$ cat src/rtl/p25519_pkg.sv
// Shared constants and types for arithmetic modulo p = 2^255 - 19.
//   P25519            : the field prime, 256 bits wide (bit 255 is 0)
//   FOLD_HI / FOLD_TOP: 2^256 = 38 and 2^255 = 19 (mod p)
//   LIMB_W / N_LIMBS  : limb-serial datapath geometry (16 x 16 bits)
//   CARRY_W           : limb carry width; a carry never exceeds 39
//   state_t           : reducer FSM encoding
package p25519_pkg;

    localparam int LIMB_W   = 16;
    localparam int N_LIMBS  = 16;
    localparam int CARRY_W  = 6;
    localparam int FOLD_HI  = 38;
    localparam int FOLD_TOP = 19;

    // 0x7fff...ffed: bit 255 clear, bits 254..5 set, low five bits 01101.
    localparam logic [255:0] P25519 = {1'b0, {250{1'b1}}, 5'b01101};

    typedef enum logic [1:0] {
        IDLE  = 2'd0,
        FOLD1 = 2'd1,
        FOLD2 = 2'd2,
        CSUB  = 2'd3
    } state_t;

endpackage

$ cat src/rtl/mod_reduce_25519_if.sv
// Start/done bus between the product source and the reducer.
//   start     : request, sampled only while the reducer is IDLE
//   in        : 512-bit product, captured on the cycle start is accepted
//   out       : 256-bit residue, valid while done is high and held afterwards
//   done      : one-cycle completion pulse
//   busy      : high from the cycle after acceptance until done rises
//   state_dbg : current FSM state, for observation only
// Handshake: the master raises start with in valid; the request is taken at
// the first rising edge where start=1 and the reducer is IDLE. A start seen
// while busy is dropped, not queued. The master may change in freely after
// acceptance. done pulses for exactly one cycle with out valid in that cycle,
// and a new start may be presented in that same cycle.
interface mod_reduce_25519_if;
    import p25519_pkg::*;

    logic         start;
    logic [511:0] in;
    logic [255:0] out;
    logic         done;
    logic         busy;
    state_t       state_dbg;

    modport master (
        output start, in,
        input  out, done, busy, state_dbg
    );

    modport slave (
        input  start, in,
        output out, done, busy, state_dbg
    );

endinterface

$ cat src/rtl/limb_fold_mac.sv
// Combinational limb multiply-accumulate: {cout, sum} = a + 38*b + cin.
//   a    : 16-bit limb of the low half
//   b    : 16-bit limb of the high half (weighted by 2^256 = 38)
//   cin  : 6-bit carry from the previous limb (at most 39)
//   sum  : 16-bit result limb
//   cout : 6-bit carry to the next limb (at most 39)
// Worst case 65535 + 38*65535 + 39 < 2^22, so 22 bits never overflow.
module limb_fold_mac
    import p25519_pkg::*;
(
    input  logic [LIMB_W-1:0]  a,
    input  logic [LIMB_W-1:0]  b,
    input  logic [CARRY_W-1:0] cin,
    output logic [LIMB_W-1:0]  sum,
    output logic [CARRY_W-1:0] cout
);

    localparam int SUM_W = LIMB_W + CARRY_W;

    logic [SUM_W-1:0] s;

    always_comb begin
        s    = SUM_W'(a) + SUM_W'(b) * SUM_W'(FOLD_HI) + SUM_W'(cin);
        sum  = s[LIMB_W-1:0];
        cout = s[SUM_W-1:LIMB_W];
    end

endmodule

$ cat src/rtl/mod_reduce_25519.sv
// Sequential reducer of a 512-bit product modulo p = 2^255 - 19.
//   clk   : rising-edge clock
//   reset : synchronous, active-high
//   bus   : slave side of mod_reduce_25519_if (start/in/out/done/busy/state_dbg)
// Flow: IDLE -> FOLD1 (16 cycles, one limb of lo + 38*hi per cycle)
//       -> FOLD2 (fold bits 255 and above back in with weight 19)
//       -> CSUB (one conditional subtraction of p) -> IDLE with done.
// done appears 18 cycles after acceptance; out holds until the next completion.
module mod_reduce_25519
    import p25519_pkg::*;
(
    input  logic                 clk,
    input  logic                 reset,
    mod_reduce_25519_if.slave    bus
);

    localparam int K_W = $clog2(N_LIMBS);

    state_t             state_q;
    logic [K_W-1:0]     k_q;
    logic [255:0]       lo_q;
    logic [255:0]       hi_q;
    logic [255:0]       r_q;
    logic [255:0]       u_q;
    logic [255:0]       out_q;
    logic [CARRY_W-1:0] carry_q;
    logic               done_q;
    logic               busy_q;

    logic [LIMB_W-1:0]  mac_sum;
    logic [CARRY_W-1:0] mac_cout;
    logic [6:0]         top;
    logic [10:0]        top_x19;
    logic [255:0]       u_next;
    logic [255:0]       red;

    // lo_q/hi_q shift right one limb per FOLD1 cycle, so the MAC always
    // sees limb k in the bottom 16 bits.
    limb_fold_mac u_mac (
        .a    (lo_q[LIMB_W-1:0]),
        .b    (hi_q[LIMB_W-1:0]),
        .cin  (carry_q),
        .sum  (mac_sum),
        .cout (mac_cout)
    );

    always_comb begin
        // Everything at weight 2^255 and above: the final carry (weight 2^256)
        // and r bit 255. Value < 78, so 19*top fits in 11 bits.
        top     = {carry_q, r_q[255]};
        top_x19 = 11'(top) * 11'(FOLD_TOP);
        u_next  = {1'b0, r_q[254:0]} + 256'(top_x19);
        // u < 2p, so a single conditional subtraction fully reduces it.
        red     = (u_q >= P25519) ? (u_q - P25519) : u_q;
    end

    always_ff @(posedge clk) begin
        if (reset) begin
            state_q <= IDLE;
            out_q   <= '0;
            done_q  <= 1'b0;
            busy_q  <= 1'b0;
        end else begin
            done_q <= 1'b0;
            case (state_q)
                IDLE: begin
                    if (bus.start) begin
                        lo_q    <= bus.in[255:0];
                        hi_q    <= bus.in[511:256];
                        k_q     <= '0;
                        carry_q <= '0;
                        busy_q  <= 1'b1;
                        state_q <= FOLD1;
                    end
                end
                FOLD1: begin
                    // New limbs enter at the top; after 16 shifts limb 0
                    // sits in r_q[15:0].
                    r_q     <= {mac_sum, r_q[255:LIMB_W]};
                    lo_q    <= lo_q >> LIMB_W;
                    hi_q    <= hi_q >> LIMB_W;
                    carry_q <= mac_cout;
                    k_q     <= k_q + 1'b1;
                    if (k_q == K_W'(N_LIMBS - 1)) begin
                        state_q <= FOLD2;
                    end
                end
                FOLD2: begin
                    u_q     <= u_next;
                    state_q <= CSUB;
                end
                CSUB: begin
                    out_q   <= red;
                    done_q  <= 1'b1;
                    busy_q  <= 1'b0;
                    state_q <= IDLE;
                end
                default: begin
                    state_q <= IDLE;
                end
            endcase
        end
    end

    assign bus.out       = out_q;
    assign bus.done      = done_q;
    assign bus.busy      = busy_q;
    assign bus.state_dbg = state_q;

endmodule

$ cat src/flat_wrapper.sv
// flat-port wrapper written by rule: the top's interface ports become plain ports
module mod_reduce_25519_flat import p25519_pkg::*;
  (clk, reset, bus_start, bus_in, bus_out, bus_done, bus_busy, bus_state_dbg);
  mod_reduce_25519_if bus_i ();
  input  logic clk;
  input  logic reset;
  input wire logic [$bits(bus_i.start)-1:0] bus_start;
  input wire logic [$bits(bus_i.in)-1:0] bus_in;
  output wire logic [$bits(bus_i.out)-1:0] bus_out;
  output wire logic [$bits(bus_i.done)-1:0] bus_done;
  output wire logic [$bits(bus_i.busy)-1:0] bus_busy;
  output wire logic [$bits(bus_i.state_dbg)-1:0] bus_state_dbg;
  assign bus_i.start = bus_start;
  assign bus_i.in = bus_in;
  assign bus_out = bus_i.out;
  assign bus_done = bus_i.done;
  assign bus_busy = bus_i.busy;
  assign bus_state_dbg = bus_i.state_dbg;
  mod_reduce_25519 u_core (.clk(clk), .reset(reset), .bus(bus_i));
endmodule
$ cat config.mk
export PLATFORM = asap7
export DESIGN_NAME = mod_reduce_25519_flat
export DESIGN_NICKNAME = d
export VERILOG_FILES = /design/src/rtl/p25519_pkg.sv /design/src/rtl/mod_reduce_25519_if.sv /design/src/rtl/limb_fold_mac.sv /design/src/rtl/mod_reduce_25519.sv /design/src/flat_wrapper.sv
export SDC_FILE = /design/constraint.sdc
export NUM_CORES = 2
export LEC_CHECK = 0
export BUFFER_PORTS_ARGS = -buffer_cell BUFx3_ASAP7_75t_R
export CAP_MARGIN = 20
export CORE_ASPECT_RATIO = 1.5
export CORE_UTILIZATION = 40
export CORNER = BC
export CTS_BUF_LIST = BUFx16f_ASAP7_75t_R
export DETAILED_ROUTE_END_ITERATION = 7
export HOLD_SLACK_MARGIN = 15.0
export SYNTH_ARGS = -nofsm -noshare
export SYNTH_HDL_FRONTEND = slang
export SYNTH_SLANG_ARGS = --single-unit
$ cat constraint.sdc
# times in ps, capacitances in fF
create_clock -name clk -period 1055 [get_ports clk]
set_clock_uncertainty 5 [all_clocks]
set_input_delay 211 -clock clk [delete_from_list [all_inputs] [get_ports clk]]
set_output_delay 211 -clock clk [all_outputs]
set_load 5 [all_outputs]
==> qor.yml <==
run_status:
  outcome: "finished, violations left"
  violations: "max-slew violations"
timing:
  fin_crit_sh: 0.6579
  setup_tns_ps: 0
  hold_violations: 0
  finalSetupViolCount: 0
  max_freq_ghz: 1.441
  rsz0062_at_grt: "false"
  period_needed_ps: 694.1
  maxSlewViolCount: 62
  worstMarginPinSlew_ps: 375.3
  relSlewSlack: -0.1729
global_route:
  grt_pass1_vias: 61460
  grt_start_max_net_pins: 151
  grt.total_usage: 0.1214
  grt_overflow_total: 0
  grt.m3_usage: 0.2648
  grt_pass1_wl_um: 39550
  top_usage_layer: "M3"
  m4_usage: 0.04078
  grt_use_m2: 0.2492
detailed_routing:
  vias: 69740
  ant_nets: 0
  via_per_inst: 8.455
  first_iter_violations: 1991
  route.detailed.drc: 0
  drt-wirelength-per-cell_um: 3.389
  drt-total-wl_um: 27950
  dr.pass1.iters: 6
clock_network:
  root_buffer: "BUFx16f"
  htreeDepth: 3
  clk-insertion-delay-late_ps: 81
  cts_setup_buffers: 0
  cts_made_buffers: 67
  cts_resized: 0
  clockBufferDepth: 3
  path_clk_slew_ps: 16
  hold_buffers: 0
  cts_sinks: 1294
  cts_tree: "built"
layout:
  layout-drive-gt1-share: 0.3449
  syn_to_final_growth_pct: 8.063
  antennaDiodeCount: 0
  mostFrequentLayoutCell: "DFFHQNx1"
  stdcell_area_mm2: 0.001054
  nNetsFinal: 8177
  layout_common_cells: "DFFHQNx1 (1,294), BUFx3 (805), NAND2x1 (743)"
worst_setup_path:
  required_ps: 1118
  cp_max_fo: 25
  cp-start-kind: "flip-flop"
  crit_type: "flip-flop to flip-flop"
  end_kind: "flip-flop"
  worstPathArrival_ps: 757
logic_synthesis:
  syn_inst: 7314
  ys.flop_type: "DFFHQNx1"
  netlist_area_um2: 975.3
  synthArstFlopShare: 0
  seq_area_frac_synth: 0.3869
  synth.avg_cell_area_um2: 0.1333
  syn_nets: 7856
  ys_ff_latch: 1294
  synth_top_area_share: 0.3869
  ys_types: 40
  synth.largest_area_cell: "DFFHQNx1"
  ys_top_cells_by_area: "DFFHQNx1 (39%), AOI21x1 (8.2%), OA211x2 (7.5%)"
  synthesis.yosys.warnings: 1
power:
  p_clk_frac: 0.137
  powerDensity_mw_per_mm2: 9877
  p_sw_frac: 0.3913
  p_leak_nw: 700.5
  internal_power_w: 0.006335
  switchingPower_w: 0.004074
  combPwrFrac: 0.493
  irDropWorstVdd_v: 0.005438
  p_seq_frac: 0.370
placed_design:
  port_buffers: 774
  dp_hpwl_um: 21410
  placed_area_mm2: 0.001024
  place.gp.congestion: 0.6184
flow_run:
  max_cap_viol_count: 0
die:
  num_rows: 223
  die_h_um: 62.47
  die_w_um: 42.32
  initial_core_util: 0.4021
  dieArea_mm2: 0.002644
  core_mm2: 0.002426
  io_pins: 775
hold_path:
  hp-class: "flip-flop to flip-flop"
==> through the flow <==
step	cells	utilization	total power [W]	worst slack (ps)	hold WS, ps
6_report	8248	0.4345	0.01041	360.9	30.20
5_1_grt	8248	0.4345	0.01068	338.4	30.92
4_1_cts	8246	0.4342	0.01038	361.0	30.58
3_5_place_dp	8122	0.4220	0.009005	370.0	30.41
3_3_place_gp	8121	0.4219	0.008958	367.8	30.02
2_1_floorplan	7314	-	0.008240	515.7	29.31
==> per-layer routing <==
| layer | routed length (um) | share of wire | up-vias |
|---|---|---|---|
| M2 | 9602 | 0.34 | 38830 |
| M3 | 14370 | 0.51 | 4052 |
| M1 | - | - | 26180 |
| M4 | 2744 | 0.098 | 668 |
| M6 | 4 | 0.00014 | 0 |
| M5 | 1230 | 0.044 | 8 |
| M7 | 0 | 0 | - |
==> critical path: stages (launching register included) <==
cell      delay (ps)
DFFHQNx1          84
INVx1             51
OR3x1             30
AO21x1            17
NAND2x1           12
FAx1              20
INVx1             13
MAJx2             21
MAJx2             20
AO21x1            13
AND2x2            15
XNOR2x2           29
XOR2x2            27
AND3x1            21
AOI221x1          63
OR3x1            112
NOR3x1            67
XNOR2x2           34
AO21x1            13
==> state kept, by name, indices dropped and copies added (netlist names) <==
signal,cells
u_core.bus.busy,1
u_core.bus.done,1
u_core.bus.out,256
u_core.bus.state_dbg,2
u_core.carry_q,6
u_core.hi_q,256
u_core.k_q,4
u_core.lo_q,256
u_core.r_q,256
u_core.u_q,256
==> cell usage after synthesis (2+ instances only) <==
cell type  instances
AOI22x1            2
DFFHQNx1        1294
NAND2x1          744
FAx1              27
AO22x1            30
MAJx2             22
OA21x2           147
OA22x2             7
AO21x1           292
INVx1            465
NOR2x1           234
XNOR2x2          154
AND5x1             4
AND2x2           326
OR3x1            406
AND3x1            81
AND4x1            14
AO222x2            2
OR2x2            162
BUFx2            574
OR3x2              2
OA31x2            10
XOR2x2           217
OAI22x1           24
OR4x1            334
OAI21x1          148
AO221x1           18
AOI221x1           7
AOI21x1          689
AO31x2            25
NOR3x1            18
OA211x2          626
OR5x1            105
AOI211x1          16
AO32x1            81
NAND3x1            3
==> logic make-up after synthesis <==
family          Yosys count  synth area share
fa+ha+maj                49          0.008611
compound gates         2125            0.2510
xor+xnor                372           0.06119
simple gates           2433            0.2283
buf+inv                1041           0.06400
flops                  1294            0.3869
==> power groups by stage <==
stage	logic (W)	clock network [W]	registers [W]
CTS	0.00510	0.00144	0.00385
finish	0.00514	0.00142	0.00385
detailed placement	0.00509	0	0.00391
global route	0.00530	0.00149	0.00389
global placement	0.00505	0	0.00391
floorplan	0.00468	0	0.00356
==> cell type report <==
cell class | count | area, um2
clock buffers | 79 | 25.34
clock inverters | 45 | 4.301
well taps | 558 | 16.27
flip-flops and latches | 1294 | 377.3
repair buffers | 828 | 74.24
inverters | 465 | 20.37
multi-input cells | 4979 | 536.0
fillers | 12000 | 1372
==> final timing paths <==
check	start	to	slack [ps]	cells past startpoint
setup reg to reg	u_core.carry_q[2]	u_core.u_q[171]	361	18
hold reg to reg	u_core.lo_q[89]	u_core.lo_q[89]	30	1
hold / removal	u_core.lo_q[89]	u_core.lo_q[89]	30	1
setup / recovery	u_core.carry_q[2]	u_core.u_q[171]	361	18
No activity file was read; power rests on OpenSTA's default activity.
